Note: the PDK is modified. The flow below ran on IHP SG13G2 with a modified .lib file, in which the cells' delays, pin capacitances and power were randomly rescaled. The results are therefore not those of the original IHP SG13G2. The other PDK files (.lef, .gds, wire RC) are unchanged.

--- src/rtl/alu_sched_pkg.sv ---
// Shared ALU definitions: op codes, flag bit positions and scheduler FSM states.
package alu_pkg;

  localparam logic [2:0] OP_ADD  = 3'd0;
  localparam logic [2:0] OP_OR   = 3'd1;
  localparam logic [2:0] OP_SAL  = 3'd2;
  localparam logic [2:0] OP_SAR  = 3'd3;
  localparam logic [2:0] OP_PASS = 3'd4;
  localparam logic [2:0] OP_DAA  = 3'd5;

  localparam int FLAG_Z = 0;
  localparam int FLAG_N = 1;
  localparam int FLAG_C = 2;
  localparam int FLAG_V = 3;

  typedef enum logic [1:0] {
    IDLE = 2'd0,
    EXEC = 2'd1,
    RESP = 2'd2
  } state_t;

endpackage

--- src/rtl/alu_sched_if.sv ---
// Request/response bundle between the requesters, the result consumer and alu_sched.
interface alu_sched_if #(
  parameter int NREQ = 2,
  parameter int CNTW = 5,
  parameter int IDW  = 2
);
  logic [NREQ-1:0]      req_valid;
  logic [NREQ-1:0]      req_ready;
  logic [32*NREQ-1:0]   req_a;
  logic [32*NREQ-1:0]   req_b;
  logic [3*NREQ-1:0]    req_op;
  logic [CNTW*NREQ-1:0] req_cnt;
  logic                 resp_valid;
  logic                 resp_ready;
  logic [IDW-1:0]       resp_id;
  logic [31:0]          resp_data;
  logic [3:0]           resp_flags;

  modport master (
    output req_valid, req_a, req_b, req_op, req_cnt, resp_ready,
    input  req_ready, resp_valid, resp_id, resp_data, resp_flags
  );

  modport slave (
    input  req_valid, req_a, req_b, req_op, req_cnt, resp_ready,
    output req_ready, resp_valid, resp_id, resp_data, resp_flags
  );
endinterface

--- src/rtl/alu_sched_rr_arbiter.sv ---
// Combinational round-robin arbiter: first valid at or above ptr, wrapping around.
module rr_arbiter #(
  parameter int NREQ = 2,
  parameter int IDW  = 2
) (
  input  logic [NREQ-1:0] valid_i,
  input  logic [IDW-1:0]  ptr_i,
  output logic [NREQ-1:0] gnt_o,
  output logic [IDW-1:0]  gnt_idx_o,
  output logic            gnt_any_o
);

  always_comb begin
    int unsigned idx;
    gnt_o     = '0;
    gnt_idx_o = '0;
    gnt_any_o = 1'b0;
    for (int unsigned k = 0; k < NREQ; k++) begin
      idx = (32'(ptr_i) + k) % NREQ;
      if (!gnt_any_o && valid_i[idx]) begin
        gnt_any_o    = 1'b1;
        gnt_o[idx]   = 1'b1;
        gnt_idx_o    = IDW'(idx);
      end
    end
  end

endmodule

--- src/rtl/alu_sched.sv ---
// Shares one external combinational ALU between NREQ requesters, with round-robin
// grant, multi-pass feedback of the result into operand A and a held response.
module alu_sched
  import alu_pkg::*;
#(
  parameter int NREQ = 2,
  parameter int CNTW = 5,
  parameter int IDW  = 2
) (
  input  logic          clk,
  input  logic          rst_n,
  alu_sched_if.slave    bus,
  output logic [31:0]   alu_a,
  output logic [31:0]   alu_b,
  output logic [2:0]    alu_op,
  input  logic [31:0]   alu_out,
  input  logic [3:0]    alu_flags,
  output logic          busy
);

  state_t          state_q, state_d;
  logic [IDW-1:0]  rr_ptr_q, rr_ptr_d;
  logic [31:0]     acc_q, acc_d;
  logic [31:0]     breg_q, breg_d;
  logic [2:0]      opreg_q, opreg_d;
  logic [CNTW-1:0] rem_q, rem_d;
  logic [IDW-1:0]  id_q, id_d;
  logic [3:0]      flg_q, flg_d;

  logic [NREQ-1:0] gnt;
  logic [IDW-1:0]  gnt_idx;
  logic            gnt_any;
  logic [CNTW-1:0] cnt_sel;

  rr_arbiter #(.NREQ(NREQ), .IDW(IDW)) u_arb (
    .valid_i   (bus.req_valid),
    .ptr_i     (rr_ptr_q),
    .gnt_o     (gnt),
    .gnt_idx_o (gnt_idx),
    .gnt_any_o (gnt_any)
  );

  assign cnt_sel = bus.req_cnt[gnt_idx*CNTW +: CNTW];

  always_ff @(posedge clk or negedge rst_n) begin
    if (!rst_n) state_q <= IDLE;
    else        state_q <= state_d;
  end

  always_comb begin
    state_d = state_q;
    case (state_q)
      IDLE:    if (gnt_any) state_d = EXEC;
      EXEC:    if (rem_q == CNTW'(1)) state_d = RESP;
      RESP:    if (bus.resp_ready) state_d = IDLE;
      default: state_d = IDLE;
    endcase
  end

  // Datapath next-state; rem is loaded with at least 1 and leaves EXEC at 1, so it never wraps.
  always_comb begin
    rr_ptr_d = rr_ptr_q;
    acc_d    = acc_q;
    breg_d   = breg_q;
    opreg_d  = opreg_q;
    rem_d    = rem_q;
    id_d     = id_q;
    flg_d    = flg_q;
    case (state_q)
      IDLE: begin
        if (gnt_any) begin
          acc_d    = bus.req_a[gnt_idx*32 +: 32];
          breg_d   = bus.req_b[gnt_idx*32 +: 32];
          opreg_d  = bus.req_op[gnt_idx*3 +: 3];
          rem_d    = (cnt_sel == '0) ? CNTW'(1) : cnt_sel;
          id_d     = gnt_idx;
          rr_ptr_d = (gnt_idx == IDW'(NREQ-1)) ? '0 : gnt_idx + 1'b1;
        end
      end
      EXEC: begin
        acc_d = alu_out;
        flg_d = alu_flags;
        rem_d = rem_q - 1'b1;
      end
      default: ;
    endcase
  end

  always_ff @(posedge clk or negedge rst_n) begin
    if (!rst_n) begin
      rr_ptr_q <= '0;
      acc_q    <= '0;
      breg_q   <= '0;
      opreg_q  <= '0;
      rem_q    <= '0;
      id_q     <= '0;
      flg_q    <= '0;
    end else begin
      rr_ptr_q <= rr_ptr_d;
      acc_q    <= acc_d;
      breg_q   <= breg_d;
      opreg_q  <= opreg_d;
      rem_q    <= rem_d;
      id_q     <= id_d;
      flg_q    <= flg_d;
    end
  end

  always_comb begin
    bus.req_ready  = '0;
    bus.resp_valid = 1'b0;
    bus.resp_data  = acc_q;
    bus.resp_flags = flg_q;
    bus.resp_id    = id_q;
    alu_a          = '0;
    alu_b          = '0;
    alu_op         = '0;
    busy           = (state_q != IDLE);
    case (state_q)
      IDLE: bus.req_ready = gnt;
      EXEC: begin
        alu_a  = acc_q;
        alu_b  = breg_q;
        alu_op = opreg_q;
      end
      RESP: bus.resp_valid = 1'b1;
      default: ;
    endcase
  end

endmodule

--- src/flat_wrapper.sv ---
// flat-port wrapper written by rule: the top's interface ports become plain ports
module alu_sched_flat import alu_pkg::*;
#(
  parameter int NREQ = 2,
  parameter int CNTW = 5,
  parameter int IDW  = 2
)
  (clk, rst_n, alu_a, alu_b, alu_op, alu_out, alu_flags, busy, bus_req_valid, bus_req_a, bus_req_b, bus_req_op, bus_req_cnt, bus_resp_ready, bus_req_ready, bus_resp_valid, bus_resp_id, bus_resp_data, bus_resp_flags);
  alu_sched_if #(.NREQ(NREQ), .CNTW(CNTW), .IDW(IDW)) bus_i ();
  input  logic clk;
  input  logic rst_n;
  output logic [31:0] alu_a;
  output logic [31:0] alu_b;
  output logic [2:0] alu_op;
  input  logic [31:0] alu_out;
  input  logic [3:0] alu_flags;
  output logic busy;
  input wire logic [$bits(bus_i.req_valid)-1:0] bus_req_valid;
  input wire logic [$bits(bus_i.req_a)-1:0] bus_req_a;
  input wire logic [$bits(bus_i.req_b)-1:0] bus_req_b;
  input wire logic [$bits(bus_i.req_op)-1:0] bus_req_op;
  input wire logic [$bits(bus_i.req_cnt)-1:0] bus_req_cnt;
  input wire logic [$bits(bus_i.resp_ready)-1:0] bus_resp_ready;
  output wire logic [$bits(bus_i.req_ready)-1:0] bus_req_ready;
  output wire logic [$bits(bus_i.resp_valid)-1:0] bus_resp_valid;
  output wire logic [$bits(bus_i.resp_id)-1:0] bus_resp_id;
  output wire logic [$bits(bus_i.resp_data)-1:0] bus_resp_data;
  output wire logic [$bits(bus_i.resp_flags)-1:0] bus_resp_flags;
  assign bus_i.req_valid = bus_req_valid;
  assign bus_i.req_a = bus_req_a;
  assign bus_i.req_b = bus_req_b;
  assign bus_i.req_op = bus_req_op;
  assign bus_i.req_cnt = bus_req_cnt;
  assign bus_i.resp_ready = bus_resp_ready;
  assign bus_req_ready = bus_i.req_ready;
  assign bus_resp_valid = bus_i.resp_valid;
  assign bus_resp_id = bus_i.resp_id;
  assign bus_resp_data = bus_i.resp_data;
  assign bus_resp_flags = bus_i.resp_flags;
  alu_sched #(.NREQ(NREQ), .CNTW(CNTW), .IDW(IDW)) u_core (.clk(clk), .rst_n(rst_n), .bus(bus_i), .alu_a(alu_a), .alu_b(alu_b), .alu_op(alu_op), .alu_out(alu_out), .alu_flags(alu_flags), .busy(busy));
endmodule
--- config.mk ---
export PLATFORM = ihp-sg13g2
export DESIGN_NAME = alu_sched_flat
export DESIGN_NICKNAME = d
export VERILOG_FILES = /design/src/rtl/alu_sched_pkg.sv /design/src/rtl/alu_sched_if.sv /design/src/rtl/alu_sched_rr_arbiter.sv /design/src/rtl/alu_sched.sv /design/src/flat_wrapper.sv
export SDC_FILE = /design/constraint.sdc
export NUM_CORES = 1
export LEC_CHECK = 0
export CAP_MARGIN = 40
export CELL_PAD_IN_SITES_DETAIL_PLACEMENT = 1
export CELL_PAD_IN_SITES_GLOBAL_PLACEMENT = 1
export CORE_ASPECT_RATIO = 0.7
export CORE_UTILIZATION = 52
export CTS_BUF_LIST = sg13g2_buf_2 sg13g2_buf_4 sg13g2_buf_8
export CTS_CLUSTER_SIZE = 8
export DETAILED_ROUTE_END_ITERATION = 7
export DONT_BUFFER_PORTS = 1
export GPL_TIMING_DRIVEN = 0
export LIB_FILES = /design/modified/sg13g2_stdcell_typ_1p20V_25C.lib
export PLACE_DENSITY = 0.95
export SLEW_MARGIN = 20
export SYNTH_ARGS = -nofsm -noshare
export SYNTH_HDL_FRONTEND = slang
export SYNTH_SLANG_ARGS = --single-unit
--- constraint.sdc ---
create_clock -name clk -period 3 [get_ports clk]
set_input_delay 0.3 -clock clk [delete_from_list [all_inputs] [get_ports clk]]
set_output_delay 0.3 -clock clk [all_outputs]
set_load 0.005 [all_outputs]
--- ihp-sg13g2_excerpts/config.mk ---
# From ihp-sg13g2/config.mk (excerpt)
# The design's config.mk overrides what is set with ?=.
export DONT_USE_CELLS += \
sg13g2_lgcp_1 \
sg13g2_sighold \
sg13g2_slgcp_1 \
sg13g2_dfrbp_2
export IO_PLACER_V ?= Metal2
export IO_PLACER_H ?= Metal3
export MIN_ROUTING_LAYER    ?= Metal2
export MAX_ROUTING_LAYER    ?= Metal5
--- ihp-sg13g2_excerpts/tech.lef ---
# From ihp-sg13g2/lef/sg13g2_tech.lef (excerpt)
LAYER Metal2
  TYPE ROUTING ;
  DIRECTION VERTICAL ;
  PITCH 0.48 ;
  WIDTH 0.20 ;
END Metal2
LAYER Metal3
  TYPE ROUTING ;
  DIRECTION HORIZONTAL ;
  PITCH 0.42 ;
  WIDTH 0.20 ;
END Metal3
LAYER Metal4
  TYPE ROUTING ;
  DIRECTION VERTICAL ;
  PITCH 0.48 ;
  WIDTH 0.20 ;
END Metal4
LAYER Metal5
  TYPE ROUTING ;
  DIRECTION HORIZONTAL ;
  PITCH 0.42 ;
  WIDTH 0.20 ;
END Metal5
# From ihp-sg13g2/lef/sg13g2_stdcell.lef (excerpt)
SITE CoreSite
  CLASS CORE ;
  SIZE 0.48 BY 3.78 ;
END CoreSite
--- ihp-sg13g2_excerpts/setRC.tcl ---
# From ihp-sg13g2/setRC.tcl (excerpt)
# Resistance in kohm and capacitance in pF, per um of wire. Final timing uses extracted values instead.
set_layer_rc -layer Metal2 -resistance 2.53519E-03 -capacitance 1.69121E-04
set_layer_rc -layer Metal3 -resistance 1.54329E-03 -capacitance 1.82832E-04
set_layer_rc -layer Metal4 -resistance 6.31424E-04 -capacitance 1.66454E-04
set_layer_rc -layer Metal5 -resistance 6.84051E-04 -capacitance 8.57431E-05
set_wire_rc -signal -resistance 2.07259E-03 -capacitance 1.73072E-04
set_wire_rc -clock -resistance 2.48603E-03 -capacitance 1.44812E-04
--- ihp-sg13g2_excerpts/modified/cells.lib ---
/* modified .lib: these are not the original PDK's values */
/* Excerpt of the modified library that the flow read. It holds, for a selection of cell families,
   the type with the most instances after synthesis (run 1). It also covers part of the worst setup
   path after layout (run 1). Some of that path's arcs have their delay table, with only the index
   points near the path's slews and loads. Further tables are examples, with their first few index
   points only. Other cells, attributes and tables are omitted. */
/* /design/modified/sg13g2_stdcell_typ_1p20V_25C.lib (modified) */
library (sg13g2_stdcell_typ_1p20V_25C) {
  delay_model : table_lookup;
  capacitive_load_unit (1,pf);
  leakage_power_unit : "1pW";
  time_unit : "1ns";
  voltage_unit : "1V";
  nom_voltage : 1.2;
  power_lut_template (POWER_7x7ds1) {
    variable_1 : input_transition_time;
    variable_2 : total_output_net_capacitance;
  }
  lu_table_template (TIMING_DELAY_7x7ds1) {
    variable_1 : input_net_transition;
    variable_2 : total_output_net_capacitance;
  }
  power_lut_template (passive_POWER_7x1ds1) {
    variable_1 : input_transition_time;
  }
  cell (sg13g2_a22oi_1) {
    area : 10.8486;
    cell_leakage_power : 233.293;
    pin (Y) {
      direction : "output";
      function : "!((A1*A2)+(B1*B2))";
      timing () {
        related_pin : "A1";
        timing_sense : negative_unate;
        timing_type : combinational;
        cell_rise (TIMING_DELAY_7x7ds1) {
          index_1 ("0.0186, 0.0966, 0.174");
          index_2 ("0.001, 0.0234");
          values ( \
            "0.0751647, 0.257914", \
            "0.114019, 0.30421", \
            "0.137124, 0.342745" \
          );
        }
      }
      internal_power () {
        related_pin : "B2";
        rise_power (POWER_7x7ds1) {
          index_1 ("0.0186, 0.0966");
          index_2 ("0.001, 0.0234");
          values ( \
            "0.00171835, 0.00188061", \
            "0.00154251, 0.00173046" \
          );
        }
      }
    }
    pin (A1) {
      direction : "input";
      capacitance : 0.00310361;
    }
    pin (A2) {
      direction : "input";
      capacitance : 0.00309569;
    }
    pin (B1) {
      direction : "input";
      capacitance : 0.00303787;
    }
    pin (B2) {
      direction : "input";
      capacitance : 0.00301539;
    }
  }
  cell (sg13g2_and2_1) {
    area : 9.072;
    cell_leakage_power : 188.526;
    pin (X) {
      direction : "output";
      function : "(A*B)";
      timing () {
        related_pin : "B";
        timing_sense : positive_unate;
        timing_type : combinational;
        cell_rise (TIMING_DELAY_7x7ds1) {
          index_1 ("0.3294, 0.6408, 1.263");
          index_2 ("0.001, 0.0234");
          values ( \
            "0.260549, 0.385251", \
            "0.331321, 0.469176", \
            "0.424152, 0.584281" \
          );
        }
      }
    }
    pin (A) {
      direction : "input";
      capacitance : 0.00259341;
    }
    pin (B) {
      direction : "input";
      capacitance : 0.00258684;
    }
  }
  cell (sg13g2_buf_2) {
    area : 9.072;
    pin (X) {
      direction : "output";
      function : "A";
      timing () {
        related_pin : "A";
        timing_sense : positive_unate;
        timing_type : combinational;
        cell_rise (TIMING_DELAY_7x7ds1) {
          index_1 ("0.0186, 0.0966, 0.174");
          index_2 ("0.001, 0.0468");
          values ( \
            "0.0975588, 0.219591", \
            "0.162705, 0.286618", \
            "0.204855, 0.331346" \
          );
        }
      }
    }
    pin (A) {
      direction : "input";
      capacitance : 0.00254068;
    }
  }
  cell (sg13g2_buf_8) {
    area : 23.5872;
    cell_leakage_power : 1039.04;
    pin (X) {
      direction : "output";
      function : "A";
    }
    pin (A) {
      direction : "input";
      capacitance : 0.00830881;
    }
  }
  cell (sg13g2_dfrbpq_1) {
    area : 48.9888;
    cell_leakage_power : 750.459;
    pin (Q) {
      direction : "output";
      function : "IQ";
      timing () {
        related_pin : "CLK";
        timing_sense : non_unate;
        timing_type : rising_edge;
        cell_rise (TIMING_DELAY_7x7ds1) {
          index_1 ("0.0186, 0.0966");
          index_2 ("0.001, 0.0234, 0.039");
          values ( \
            "0.232905, 0.330118, 0.394659", \
            "0.288886, 0.386956, 0.45167" \
          );
        }
      }
    }
    pin (CLK) {
      direction : "input";
      capacitance : 0.00252041;
      internal_power () {
        rise_power (passive_POWER_7x1ds1) {
          index_1 ("0.0186, 0.0966");
          values ( \
            "0.00972118, 0.00938124" \
          );
        }
      }
    }
    pin (D) {
      direction : "input";
      capacitance : 0.00129185;
    }
    pin (RESET_B) {
      direction : "input";
      capacitance : 0.00462886;
    }
    ff (IQ,IQN) {
      clear : "RESET_B'";
      clocked_on : "CLK";
      next_state : "D";
    }
  }
  cell (sg13g2_inv_1) {
    area : 5.4432;
    cell_leakage_power : 119.706;
    pin (Y) {
      direction : "output";
      function : "!(A)";
      timing () {
        related_pin : "A";
        timing_sense : negative_unate;
        timing_type : combinational;
        cell_rise (TIMING_DELAY_7x7ds1) {
          index_1 ("0.0186, 0.0966");
          index_2 ("0.001, 0.0234, 0.039");
          values ( \
            "0.0234438, 0.0967825, 0.146076", \
            "0.0454101, 0.145212, 0.19647" \
          );
        }
      }
    }
    pin (A) {
      direction : "input";
      capacitance : 0.00332624;
    }
  }
  cell (sg13g2_mux2_1) {
    area : 18.144;
    cell_leakage_power : 529.629;
    pin (X) {
      direction : "output";
      function : "(!S*A0)+(S*A1)";
      timing () {
        related_pin : "A0";
        timing_sense : positive_unate;
        timing_type : combinational;
        cell_rise (TIMING_DELAY_7x7ds1) {
          index_1 ("0.0186, 0.0966");
          index_2 ("0.001, 0.0234");
          values ( \
            "0.0777625, 0.147273", \
            "0.112718, 0.182556" \
          );
        }
      }
    }
    pin (A0) {
      direction : "input";
      capacitance : 0.00266933;
    }
    pin (A1) {
      direction : "input";
      capacitance : 0.00276923;
    }
    pin (S) {
      direction : "input";
      capacitance : 0.0048483;
    }
  }
  cell (sg13g2_nand2_1) {
    area : 7.2576;
    cell_leakage_power : 139.742;
    pin (Y) {
      direction : "output";
      function : "!(A*B)";
      timing () {
        related_pin : "A";
        timing_sense : negative_unate;
        timing_type : combinational;
        cell_rise (TIMING_DELAY_7x7ds1) {
          index_1 ("0.0186, 0.0966");
          index_2 ("0.001, 0.0234, 0.039");
          values ( \
            "0.0261257, 0.0998893, 0.14961", \
            "0.0502614, 0.14894, 0.200435" \
          );
        }
      }
    }
    pin (A) {
      direction : "input";
      capacitance : 0.00337654;
    }
    pin (B) {
      direction : "input";
      capacitance : 0.0034844;
    }
  }
  cell (sg13g2_nor2_1) {
    area : 7.2576;
    cell_leakage_power : 101.996;
    pin (Y) {
      direction : "output";
      function : "!(A+B)";
    }
    pin (A) {
      direction : "input";
      capacitance : 0.00258458;
    }
    pin (B) {
      direction : "input";
      capacitance : 0.0024812;
    }
  }
  cell (sg13g2_nor2b_1) {
    area : 9.072;
    pin (Y) {
      direction : "output";
      function : "!(A+!B_N)";
      timing () {
        related_pin : "B_N";
        timing_sense : positive_unate;
        timing_type : combinational;
        cell_rise (TIMING_DELAY_7x7ds1) {
          index_1 ("0.0966, 0.174, 0.3294");
          index_2 ("0.001, 0.0234, 0.039");
          values ( \
            "0.127569, 0.286752, 0.395738", \
            "0.153657, 0.313058, 0.422004", \
            "0.190769, 0.351134, 0.460334" \
          );
        }
      }
    }
    pin (A) {
      direction : "input";
      capacitance : 0.00248496;
    }
    pin (B_N) {
      direction : "input";
      capacitance : 0.00192604;
    }
  }
  cell (sg13g2_o21ai_1) {
    area : 9.072;
    cell_leakage_power : 244.415;
    pin (Y) {
      direction : "output";
      function : "!((A1+A2)*B1)";
      timing () {
        related_pin : "A1";
        timing_sense : negative_unate;
        timing_type : combinational;
        cell_rise (TIMING_DELAY_7x7ds1) {
          index_1 ("0.0186, 0.0966, 0.174");
          index_2 ("0.001, 0.0234");
          values ( \
            "0.112962, 0.37793", \
            "0.161139, 0.432694", \
            "0.192464, 0.479563" \
          );
        }
      }
      internal_power () {
        related_pin : "B1";
        rise_power (POWER_7x7ds1) {
          index_1 ("0.0186, 0.0966, 0.174");
          index_2 ("0.001, 0.0234");
          values ( \
            "0.00146722, 0.00191215", \
            "0.00133435, 0.00170767", \
            "0.00146281, 0.00158234" \
          );
        }
      }
    }
    pin (A1) {
      direction : "input";
      capacitance : 0.00273096;
    }
    pin (A2) {
      direction : "input";
      capacitance : 0.00270589;
    }
    pin (B1) {
      direction : "input";
      capacitance : 0.0025998;
    }
  }
  cell (sg13g2_or2_1) {
    area : 9.072;
    cell_leakage_power : 256.216;
    pin (X) {
      direction : "output";
      function : "(A+B)";
      timing () {
        related_pin : "A";
        timing_sense : positive_unate;
        timing_type : combinational;
        cell_rise (TIMING_DELAY_7x7ds1) {
          index_1 ("0.0186, 0.0966");
          index_2 ("0.001, 0.0234, 0.039");
          values ( \
            "0.0653854, 0.141916, 0.192298", \
            "0.108495, 0.185632, 0.236076" \
          );
        }
      }
    }
    pin (A) {
      direction : "input";
      capacitance : 0.001975;
    }
    pin (B) {
      direction : "input";
      capacitance : 0.0018377;
    }
  }
  cell (sg13g2_tielo) {
    area : 7.2576;
    cell_leakage_power : 79.2518;
    pin (L_LO) {
      direction : "output";
      function : "0";
    }
  }
}
(results with the modified .lib)
After elaboration in Yosys (flattened, before gate mapping)
Index checks and enable logic that the tools add are counted.
{"block": "word_totals", "inputBits": 185, "wordCells": 69, "output_inout_bits": 109, "regBits": 81}
{"block": "op_classes", "n_reduce_logical": 11, "bitwise": 1, "multipliers": 2, "n_mux": 29, "n_eq_ne": 7, "order_cmp": 4, "add_sub_neg": 3, "n_shift": 4}
{"op": "variable part select 64 x 7 -> 32 bit", "n": 2}
{"op": "two-way mux 32 bit", "n": 3}
{"op": "case mux 32 bit (2 select lines)", "n": 1}
{"op": "two-way mux 1 bit", "n": 12}
{"op": "two-way mux 2 bit", "n": 6}
{"op": "two-way mux 5 bit", "n": 2}
{"op": "case mux 5 bit (2 select lines)", "n": 1}
{"op": "variable part select 10 x 6 -> 5 bit", "n": 1}
{"op": "case mux 2 bit (3 select lines)", "n": 1}
{"op": "variable part select 6 x 5 -> 3 bit", "n": 1}
{"op": "equality test 5 x 1 -> 1 bit, second input constant", "n": 1}
{"op": "zero test 5 bit", "n": 1}
{"op": "subtractor 5 x 1 -> 5 bit, second input constant", "n": 1}
{"op": "less-than comparator 1 x 2 -> 1 bit, second input constant", "n": 2}
{"op": "multiplier 1 x 3 -> 4 bit, second input constant", "n": 1}
{"op": "inequality test 2 x 1 -> 1 bit, second input constant", "n": 2}
{"op": "AND reduction 2 bit", "n": 2}
{"op": "nonzero test 2 bit", "n": 2}
{"op": "logical AND 1 bit", "n": 3}
{"op": "multiplier 1 x 2 -> 3 bit, second input constant", "n": 1}
{"op": "two-way mux 3 bit", "n": 1}
{"op": "AND reduction 3 bit", "n": 1}
{"op": "adder 1 bit, second input constant", "n": 2}
{"op": "demux 1 bit (select 1 bit)", "n": 2}
{"op": "8 further kinds", "n": 9}

Depth between registers and ports, before layout
Gate-level depths: netlist (run 1).
{"block": "depth", "depth_word": 12, "mapped_depth": 8, "mapped_depth_nobuf": 5}

Hierarchy
Synthesis (run 1) repeated with hierarchy kept, for this count alone.
{"block": "hier_totals", "cells_unflattened": 657, "area_unflattened_um2": 10332.9}
{"mod": "alu_sched", "cells_per_inst": 649, "seq_area_each_um2": 4017.1, "area_per_inst_um2": 10269.4, "n_inst": 1}
{"mod": "rr_arbiter", "cells_per_inst": 8, "seq_area_each_um2": 0.0, "area_per_inst_um2": 63.5, "n_inst": 1}

Least setup slack after synthesis (run 1)
No wires, ideal clock.
{"block": "synth_timing", "path_type": "flip-flop to output port", "start": "reg u_core.state_q[0]", "end": "out alu_a[0]", "arrival_time_ns": 1.270, "n_path_buf": 4, "path_slack_ns": 1.430, "stages_incl_launch_ff": 7, "required_ns": 2.700, "path_cell_list": "dfrbpq_1 buf_8 nor2b_1 buf_2 buf_8 buf_8 and2_1"}
{"block": "synth_between", "elab_chain_cells": 2}
{"element": "start, declared", "line_no": "alu_sched.sv:21", "text": "state_t state_q, state_d;"}
{"element": "start signal, assigned", "line_no": "alu_sched.sv:47", "text": "else state_q <= state_d;"}
{"element": "equality test 2 x 1 -> 1 bit", "line_no": "alu_sched.sv:119", "text": "case (state_q)"}
{"element": "two-way mux 32 bit", "line_no": "alu_sched.sv:119"}
{"element": "end, declared", "line_no": "flat_wrapper.sv:12", "text": "output logic [31:0] alu_a;"}
Every way passes these cells.

Final worst setup path (run 1)
{"block": "layout_timing", "start": "reg u_core.state_q[0]", "end": "out alu_b[7]"}
{"block": "layout_between", "elab_chain_cells": 2}
{"element": "equality test 2 x 1 -> 1 bit", "line_no": "alu_sched.sv:119"}
{"element": "two-way mux 32 bit", "line_no": "alu_sched.sv:119"}
{"element": "end, declared", "line_no": "flat_wrapper.sv:13", "text": "output logic [31:0] alu_b;"}
Every way passes these cells.

Use of the excerpt's cells after synthesis (run 1)
{"cell": "dfrbpq_1", "n": 80, "total_area_um2": 3919.1}
{"cell": "o21ai_1", "n": 67, "total_area_um2": 607.8}
{"cell": "a22oi_1", "n": 54, "total_area_um2": 585.8}
{"cell": "and2_1", "n": 45, "total_area_um2": 408.2}
{"cell": "nor2_1", "n": 31, "total_area_um2": 225.0}
{"cell": "inv_1", "n": 29, "total_area_um2": 157.9}
{"cell": "mux2_1", "n": 26, "total_area_um2": 471.7}
{"cell": "buf_8", "n": 19, "total_area_um2": 448.2}
{"cell": "buf_2", "n": 19, "total_area_um2": 172.4}
{"cell": "nand2_1", "n": 8, "total_area_um2": 58.1}
{"cell": "nor2b_1", "n": 3, "total_area_um2": 27.2}
{"cell": "or2_1", "n": 3, "total_area_um2": 27.2}
{"cell": "tielo", "n": 1, "total_area_um2": 7.3}
{"cell": "other types (17)", "n": 106, "total_area_um2": 1244.7}
{"cell": "all cells", "n": 491, "total_area_um2": 8360.5}

Cell delays on the worst setup path of the routed design (run 1)
Loads are pin plus wire capacitance. Wire resistance can move a delay away from a plain table lookup.
{"block": "layout_launch", "path_type": "flip-flop to output port", "launch_clk_at_ns": 0.4290}
{"cell": "dfrbpq_1", "arc": "CLK -> Q", "edges": "rise -> rise", "input_wire_delay_ns": 0.0000, "in_slew_ns": 0.0564, "fanout": 2, "load_cap_pF": 0.0152, "cell_delay_ns": 0.3217}
{"cell": "buf_8", "arc": "A -> X", "edges": "rise -> rise", "input_wire_delay_ns": 0.0001, "in_slew_ns": 0.1040, "fanout": 3, "load_cap_pF": 0.0132, "cell_delay_ns": 0.1756}
{"cell": "buf_2", "arc": "A -> X", "edges": "rise -> rise", "input_wire_delay_ns": 0.0001, "in_slew_ns": 0.0420, "fanout": 8, "load_cap_pF": 0.0366, "cell_delay_ns": 0.2122}
{"cell": "nor2b_1", "arc": "B_N -> Y", "edges": "rise -> rise", "input_wire_delay_ns": 0.0002, "in_slew_ns": 0.1454, "fanout": 1, "load_cap_pF": 0.0048, "cell_delay_ns": 0.1714}
{"cell": "buf_4", "arc": "A -> X", "edges": "rise -> rise", "input_wire_delay_ns": 0.0000, "in_slew_ns": 0.0746, "fanout": 6, "load_cap_pF": 0.0374, "cell_delay_ns": 0.2275}
{"cell": "buf_2", "arc": "A -> X", "edges": "rise -> rise", "input_wire_delay_ns": 0.0005, "in_slew_ns": 0.0934, "fanout": 3, "load_cap_pF": 0.0204, "cell_delay_ns": 0.2122}
{"cell": "buf_1", "arc": "A -> X", "edges": "rise -> rise", "input_wire_delay_ns": 0.0002, "in_slew_ns": 0.0927, "fanout": 8, "load_cap_pF": 0.0541, "cell_delay_ns": 0.4052}
{"cell": "and2_1", "arc": "B -> X", "edges": "rise -> rise", "input_wire_delay_ns": 0.0011, "in_slew_ns": 0.3907, "fanout": 1, "load_cap_pF": 0.0179, "cell_delay_ns": 0.3703}
{"block": "layout_path_end", "arrival_time_ns": 2.5278, "required_ns": 2.7000, "path_slack_ns": 0.1722}

(results with the modified .lib)
==> results of run 1 <==
-- kinds of logic (layout without fill, tap and decap cells) --
group,Yosys count,after routing,synth area share [%]
AOI/OAI and AO/OA,165,165,19.7
and+or+nand+nor,142,142,16.3
DFF,80,80,46.9
buffers and inverters,77,137,11.4
muxes,26,26,5.64
other,1,1,0.0868
-- sequential cells by signal (all words and copies together), names as in the netlist --
signal                 count
u_core.bus.resp_id         1
u_core.state_q             2
u_core.bus.resp_flags      4
u_core.rr_ptr_q            1
u_core.bus.resp_data      32
u_core.opreg_q             3
u_core.breg_q             32
u_core.rem_q               5
-- synth_stat cells, drive strengths merged, types with 4 or more instances --
cell type / number
a21oi: 32
inv: 29
a21o: 6
dfrbpq: 80
nor3: 5
and2: 45
and3: 33
nor2: 32
mux2: 26
nand3: 4
buf: 48
a221oi: 6
nand2: 8
o21ai: 67
nor4: 4
a22oi: 54
-- worst register-to-register path, stage by stage, from the launching register on --
cell and delay, ps:
dfrbpq_1 350, nand2b_1 160, buf_8 170, buf_1 280, buf_2 340, buf_1 450
and3_1 360, a21oi_1 60, o21ai_1 200
-- stage by stage --
step	TNS (ps)	area (sq um)
floorplan	0	8360
global placement	0	8360
detailed placement	-1240	8620
CTS	0	9050
global route	0	9170
finish	0	9170
-- per-layer routing --
metal	global-route usage, %	wire, um	up-vias
Metal3	20.7	12200	162
Metal4	0.307	1050	4
Metal1	-	-	1928
Metal2	31.7	13400	2086
Metal5	0	8	-
-- final cells by class --
cell class / instances / area [sq um] / area share, %
clock buffers: 17 / 401 / 4.37
repair buffers: 43 / 392 / 4.28
tie cells: 1 / 7.26 / 0.0792
multi-input cells: 333 / 3490 / 38.1
plain buffers: 48 / 798 / 8.71
inverters: 29 / 158 / 1.72
flip-flops and latches: 80 / 3920 / 42.8
-- worst min-delay path by stage --
stage,start,to,slack [ps],cells after the start
2_1_floorplan,u_core.breg_q[0],u_core.breg_q[0],400,1
3_3_place_gp,u_core.opreg_q[2],u_core.opreg_q[2],410,1
3_5_place_dp,u_core.breg_q[0],u_core.breg_q[0],410,1
4_1_cts,alu_flags[2],u_core.bus.resp_flags[2],2,1
5_1_grt,alu_flags[1],u_core.bus.resp_flags[1],-10,1
6_report,rst_n,u_core.bus.resp_data[6],8,0
-- timing repair --
action,4_1_cts,5_1_grt
hold endpoints to repair,0,3
endpoints found under the setup margin,30,33
cloned,0,0
resized for setup,9,8
hold buffers,0,3
pin swaps,0,1
-- power breakdown --
part           switching [mW]  internal [mW]  total, mW
Combinational           0.713          0.386       1.10
Clock                   0.274          0.236      0.511
Sequential              0.183           1.78       1.96
==> flow_summary.toml, run 1 <==
[status]
outcome = "finished with violations"
violations = "fanout limit"

[global_route]
grt_usage_pct = 12.9
grt_max_degree = 81
antenna_found_initial = 0
grt_pass1_wl_mm = 36.8
grt_pass1_vias = 4260
overflow = 0

[timing]
hold_violations = 0
worst_slew_pin_slew_ps = 423
fin_skew_ps = 5.70
final_max_slew_viol_count = 0
drv_fanout = 1
relSlewSlack_pct = 83.1
whs_ps = 7.68
fin_crit_ps = 2830
fmax_ghz = 0.354
finalSetupViolCount = 0
setup_ws_ps = 172
final.period_utilization_pct = 94.3
rsz0062_at_grt = "false"

[critical_path]
required_ps = 2700
critical_path.top_delay_family = "buffers and inverters"
cpMaxStageDelayCell = "buf_1"
rr_worst_depth = 8
crit_top_cell = "buf_2"
criticalPathCategory = "flip-flop to output port"
crit_end = "alu_b[7]"
cp_num_buf_inv = 5
path_depth = 7
r2r_end = "u_core.bus.resp_data[27]"
reg2reg_from = "u_core.rr_ptr_q[0]"
crit_path_start_kind = "flip-flop"
crit_path_start = "u_core.state_q[0]"
cp_cell_sequence = "buf_8, buf_2, nor2b_1, buf_4, buf_2, buf_1, and2_1"
r2r_setup_slack_ps = 410
end_kind = "output port"
cp_max_fo = 8
crit_arrival_ps = 2530
crit_path_max_incr_delay_ps = 410

[place]
portBuffers = 0
dp_hpwl_mm = 21.7
routabilityCongestion = 0.569
dp_slack_ps = -132
place_inst = 527

[final_layout]
final_util_pct = 59.4
finalNonFillerCells = 551
final_layout_size_suffix_gt1_share_pct = 13.2
fillCellCount = 974
final_cell_mix = "dfrbpq_1 (80), o21ai_1 (67), a22oi_1 (54)"
area.growth.synth_to_final_pct = 9.61
final_common_cell = "dfrbpq_1"
final_nets = 738
antenna_cells = 0

[power_and_ir_drop]
ir_worst_vdd_uv = 3260
p_total_mw = 3.57
total_leakage_power_nw = 579
power_density_nw_per_um2 = 389

[die]
die_x_um = 187
n_tap_cell = 0
rows = 27
num_io_pins = 294
start_util_pct = 54.2
die_area_sq_um = 26300
fp.dieH_um = 141
core_sq_um = 15400

[worst_hold_path]
hold_path_class = "input port to asynchronous set/reset pin"

[routing]
drtIter0Drc = 259
vias = 4180
avgViaCountPerCell = 7.59
wl_mm = 26.6
ant_nets = 0
wl_per_cell_um = 48.3
dr.pass1.iters = 4
drc_errors = 0

[yosys]
synth_top_area_cell = "dfrbpq_1"
yosysWarnings = 1
ys.flop_type = "dfrbpq_1"
syn_nets = 676
yosysSeqAreaShare_pct = 46.9
ys_top_cells_by_area = "dfrbpq_1 (47%), o21ai_1 (7.3%), a22oi_1 (7.0%)"
syn_area_per_cell_sq_um = 17.0
syn_inst = 491
synth_top_area_share_pct = 46.9
synth.distinct_cells = 30
ys_ff_latch = 80
syn_area_sq_um = 8360

[clock_network]
root_buffer = "buf_8"
clk_pin_slew_ps = 60
clock_latency_ps = 430
clock_sinks = 80
cts_setup_buffers = 0
cts_max_level = 4
cts_buffers = 17
cts_buffer_depth = 2
cts_tree = "done"

[run]
drv_cap = 0
(Power assumes the default switching activity.)
==> inputs of run 2 (changes only) <==
Settings changed: CORE_UTILIZATION 52 to 53, SYNTH_HIERARCHICAL set to 1.
(results with the modified .lib)
==> run 2 against run 1 <==
Net effect:
- the run still ends with fanout limit unresolved
- non-clock buffer count up 30
- clock-buffer cell count is 15 higher
- total power up 27%
- largest power group unchanged
==> flow_summary.toml, run 2 <==
[global_route]
antenna_found_initial = 0
overflow = 0
grt_usage_pct = 13.2
grt_max_degree = 82
grt_pass1_vias = 5448
grt_pass1_wl_mm = 45.3

[die]
core_sq_um = 18800
n_tap_cell = 0
die_area_sq_um = 30500
start_util_pct = 54.6
num_io_pins = 294
rows = 30
die_x_um = 201
fp.dieH_um = 151

[place]
portBuffers = 0
dp_hpwl_mm = 24.9
routabilityCongestion = 0.620
placed_area_sq_um = 10600
dp_slack_ps = -335

[power_and_ir_drop]
power_density_nw_per_um2 = 399
ir_worst_vdd_uv = 4750
total_leakage_power_nw = 681

[worst_hold_path]
hold_path_class = "input port to asynchronous set/reset pin"

[clock_network]
cts_tree = "done"
cts_setup_buffers = 0
cts_buffer_depth = 2
cts_buffers = 17
clock_sinks = 81
cts_max_level = 4
root_buffer = "buf_8"
clock_latency_ps = 440
clk_pin_slew_ps = 60

[routing]
dr.pass1.iters = 5
drtIter0Drc = 276
wl_mm = 31.0
vias = 5221
ant_nets = 0
wl_per_cell_um = 41.8
drc_errors = 0
avgViaCountPerCell = 7.03

[critical_path]
required_ps = 2700
rr_worst_depth = 12
cp_max_fo = 8
crit_path_start_kind = "flip-flop"
end_kind = "output port"
crit_path_max_incr_delay_ps = 300
criticalPathCategory = "flip-flop to output port"
cpMaxStageDelayCell = "dfrbpq_1"
r2r_setup_slack_ps = 180
cp_cell_sequence = "buf_8, buf_2, nor2b_1, buf_8, buf_16, buf_8, buf_8, buf_2, and2_1"
crit_arrival_ps = 2520
crit_top_cell = "buf_8"

[timing]
fin_skew_ps = 6.11
fin_crit_ps = 2820
hold_violations = 0
setup_ws_ps = 178
finalSetupViolCount = 0
final_max_slew_viol_count = 0
fmax_ghz = 0.354
drv_fanout = 1
worst_slew_pin_slew_ps = 466
rsz0062_at_grt = "false"
final.period_utilization_pct = 94.1
relSlewSlack_pct = 81.4

[final_layout]
antenna_cells = 0
final_nets = 915
design_area_sq_um = 11300
area.growth.synth_to_final_pct = 10.5
final_layout_size_suffix_gt1_share_pct = 13.2
final_common_cell = "and2_1"
final_cell_mix = "and2_1 (107), dfrbpq_1 (81), a21oi_1 (69), a21o_1 (69), buf_1 (52)"

[status]
violations = "fanout limit"
outcome = "finished with violations"

[yosys]
yosysWarnings = 5
syn_inst = 654
syn_area_per_cell_sq_um = 15.7
syn_nets = 839
syn_area_sq_um = 10300

[run]
drv_cap = 0
run 2: stage by stage:
| step | TNS (ps) | utilization [%] | hold slack, ps | power, mW | instances |
|---|---|---|---|---|---|
| 2_1_floorplan | 0 | - | 411 | 3.24 | 654 |
| 3_3_place_gp | 0 | 54.6 | 441 | 3.68 | 654 |
| 3_5_place_dp | -11470 | 56.5 | 448 | 3.90 | 702 |
| 4_1_cts | 0 | 59.9 | 18.4 | 4.51 | 738 |
| 5_1_grt | 0 | 60.4 | 1.18 | 4.82 | 743 |
| 6_report | 0 | 60.4 | 10.2 | 4.52 | 743 |
run 2: power by group:
group	switching [mW]	internal (mW)	total [mW]
combinational	1.04	0.683	1.72
clock	0.310	0.291	0.601
sequential	0.300	1.90	2.20
total	1.65	2.87	4.52
run 2: worst paths after layout:
check	from	to
worst max-delay path	u_core/state_q[0]	alu_a[26]
max in group asynchronous	rst_n	u_core/breg_q[27]
worst min-delay path	rst_n	u_core/bus.resp_data[27]
worst min register to register	u_core/bus.resp_flags[1]	u_core/bus.resp_flags[1]
min in group clk	alu_out[28]	u_core/bus.resp_data[28]
worst max register to register	u_core/rr_ptr_q[0]	u_core/breg_q[6]
run 2: critical path: cells and delay by family, from the launching register on:
family,cells,cell delay [ps]
DFF,1,300
buffers and inverters,7,1300
and+or+nand+nor,2,480
run 2: area by class of cell:
| cell class | instances | area, sq um |
|---|---|---|
| clock buffer | 32 | 537 |
| sequential | 81 | 3970 |
| inverter | 9 | 54.4 |
| timing repair buffer | 57 | 532 |
| fill | 1224 | 7440 |
| tie | 1 | 7.26 |
| buffer | 64 | 1140 |
| multi-input combinational | 499 | 5100 |
run 2: repair_timing:
action | in CTS | in global routing
hold endpoints to repair | 4 | 3
endpoints found under the setup margin | 86 | 60
resized for setup | 12 | 7
hold buffers | 4 | 3
run 2: layer usage:
layer | GRT usage (%) | routed length (um) | up-vias
Metal1 | - | - | 2467
Metal2 | 32.1 | 15600 | 2584
Metal3 | 21.5 | 14300 | 165
Metal4 | 0.327 | 1040 | 5
Metal5 | 0 | 30 | -
==> inputs of run 3 (changes only) <==
Settings changed: ABC_CLOCK_PERIOD_IN_PS set to 3000, MAX_ROUTING_LAYER set to Metal4, SETUP_SLACK_MARGIN set to 0.3.
(results with the modified .lib)
==> run 3 against run 2 <==
Net effect:
- the flow still finishes with violations (fanout limit)
- via count shrank 0.57%
- die area is the same
- cell count grew 0.13%
- sequential cell count is the same
- critical path depth is the same
- final area grew 1.1%
- sequential power is essentially flat
- clock skew is essentially flat
- routed wire length shrank 0.43%
- total power grew 0.82%
- critical path type unchanged
- critical endpoint is now alu_b[9]
==> flow_summary.toml, run 3 (synthesis gave the netlist of run 2 again) <==
[final_layout]
antenna_cells = 0
area.growth.synth_to_final_pct = 11.7
final_common_cell = "and2_1"
final_nets = 916
finalNonFillerCells = 744
final_cell_mix = "and2_1 (106), dfrbpq_1 (81), a21oi_1 (69), a21o_1 (69), buf_8 (48)"
design_area_sq_um = 11500
final_layout_size_suffix_gt1_share_pct = 14.4

[clock_network]
cts_tree = "done"
cts_buffers = 17
clock_latency_ps = 440
clk_pin_slew_ps = 60
cts_buffer_depth = 2
clock_sinks = 81
cts_max_level = 4
root_buffer = "buf_8"

[critical_path]
criticalPathCategory = "flip-flop to output port"
r2r_setup_slack_ps = 460
crit_top_cell = "buf_8"
crit_arrival_ps = 2260
cp_max_fo = 8
critical_path.top_delay_family = "buffers and inverters"
path_depth = 9
required_ps = 2700
cp_cell_sequence = "buf_8, buf_8, nor2b_2, buf_8, buf_16, buf_8, buf_8, buf_4, and2_1"
cp_num_buf_inv = 7
end_kind = "output port"
crit_path_max_incr_delay_ps = 300
crit_path_start = "u_core/state_q[0]"
cpMaxStageDelayCell = "dfrbpq_1"
r2r_end = "u_core/breg_q[6]"
crit_path_start_kind = "flip-flop"
reg2reg_from = "u_core/rr_ptr_q[0]"
rr_worst_depth = 12
crit_end = "alu_b[9]"

[worst_hold_path]
hold_path_class = "input port to asynchronous set/reset pin"

[routing]
drtIter0Drc = 265
drc_errors = 0
dr.pass1.iters = 5
wl_mm = 30.9
vias = 5191
ant_nets = 0
avgViaCountPerCell = 6.98
wl_per_cell_um = 41.5

[global_route]
overflow = 0
grt_usage_pct = 18.2
grt_max_degree = 82
antenna_found_initial = 0
grt_pass1_wl_mm = 45.5
grt_pass1_vias = 5483

[timing]
rsz0062_at_grt = "true"
final_max_slew_viol_count = 0
worst_slew_pin_slew_ps = 418
fmax_ghz = 0.391
finalSetupViolCount = 0
drv_fanout = 1
final.period_utilization_pct = 85.3
fin_crit_ps = 2560
relSlewSlack_pct = 83.3
fin_skew_ps = 5.70
hold_violations = 0

[die]
die_x_um = 201
num_io_pins = 294
start_util_pct = 54.6
rows = 30
core_sq_um = 18800
fp.dieH_um = 151
die_area_sq_um = 30500
n_tap_cell = 0

[power_and_ir_drop]
ir_worst_vdd_uv = 3790
power_density_nw_per_um2 = 398
total_leakage_power_nw = 674

[place]
placed_area_sq_um = 10600
place_inst = 702
routabilityCongestion = 0.783
dp_hpwl_mm = 24.9
portBuffers = 0

[status]
outcome = "finished with violations"
violations = "fanout limit"

[run]
drv_cap = 0
## run 3: area by class of cell
class	instances	area [sq um]
sequential	81	3970
timing repair buffer	58	651
inverter	9	54.4
clock buffer	32	537
multi-input combinational	499	5110
fill	1217	7310
tie	1	7.26
buffer	64	1140
## run 3: stage by stage
step | utilization [%] | power (mW) | setup TNS [ps] | hold slack (ps) | setup slack [ps]
2_1_floorplan | - | 3.24 | 0 | 411 | 1310
3_3_place_gp | 54.6 | 3.68 | 0 | 441 | 1120
3_5_place_dp | 56.5 | 3.90 | -11470 | 448 | -335
4_1_cts | 60.5 | 4.56 | 0 | 18.4 | 314
5_1_grt | 61.1 | 4.85 | 0 | 0.728 | 272
6_report | 61.1 | 4.56 | 0 | 7.20 | 441
## run 3: repair_timing
action                                  in CTS  in global routing
endpoints found under the setup margin     129                 98
hold endpoints to repair                     4                  3
setup buffers                                1                  0
resized for setup                           33                 10
pin swaps                                    4                  0
gates cloned                                 0                  0
hold buffers                                 4                  3
## run 3: how the worst min path moves through the flow
| stage | startpoint | end | slack [ps] | depth (start not counted) |
|---|---|---|---|---|
| after floorplan | u_core/bus.resp_flags[0] | u_core/bus.resp_flags[0] | 410 | 1 |
| after global placement | u_core/rr_ptr_q[0] | u_core/rr_ptr_q[0] | 440 | 2 |
| after detailed placement | u_core/bus.resp_flags[1] | u_core/bus.resp_flags[1] | 450 | 1 |
| after CTS | bus_resp_ready | u_core/state_q[1] | 20 | 2 |
| after global routing | rst_n | u_core/breg_q[23] | 0.7 | 0 |
| final | rst_n | u_core/breg_q[29] | 7 | 0 |
## run 3: power breakdown
| group | internal [mW] | switching [mW] |
|---|---|---|
| registers | 1.90 | 0.300 |
| clock network | 0.291 | 0.309 |
| logic | 0.716 | 1.05 |
## run 3: metal layers
layer	wire length [um]	up-vias	GRT usage [%]
Metal4	1000	0	0.327
Metal3	14200	161	21.4
Metal1	-	2472	-
Metal5	0	-	-
Metal2	15700	2558	32.2
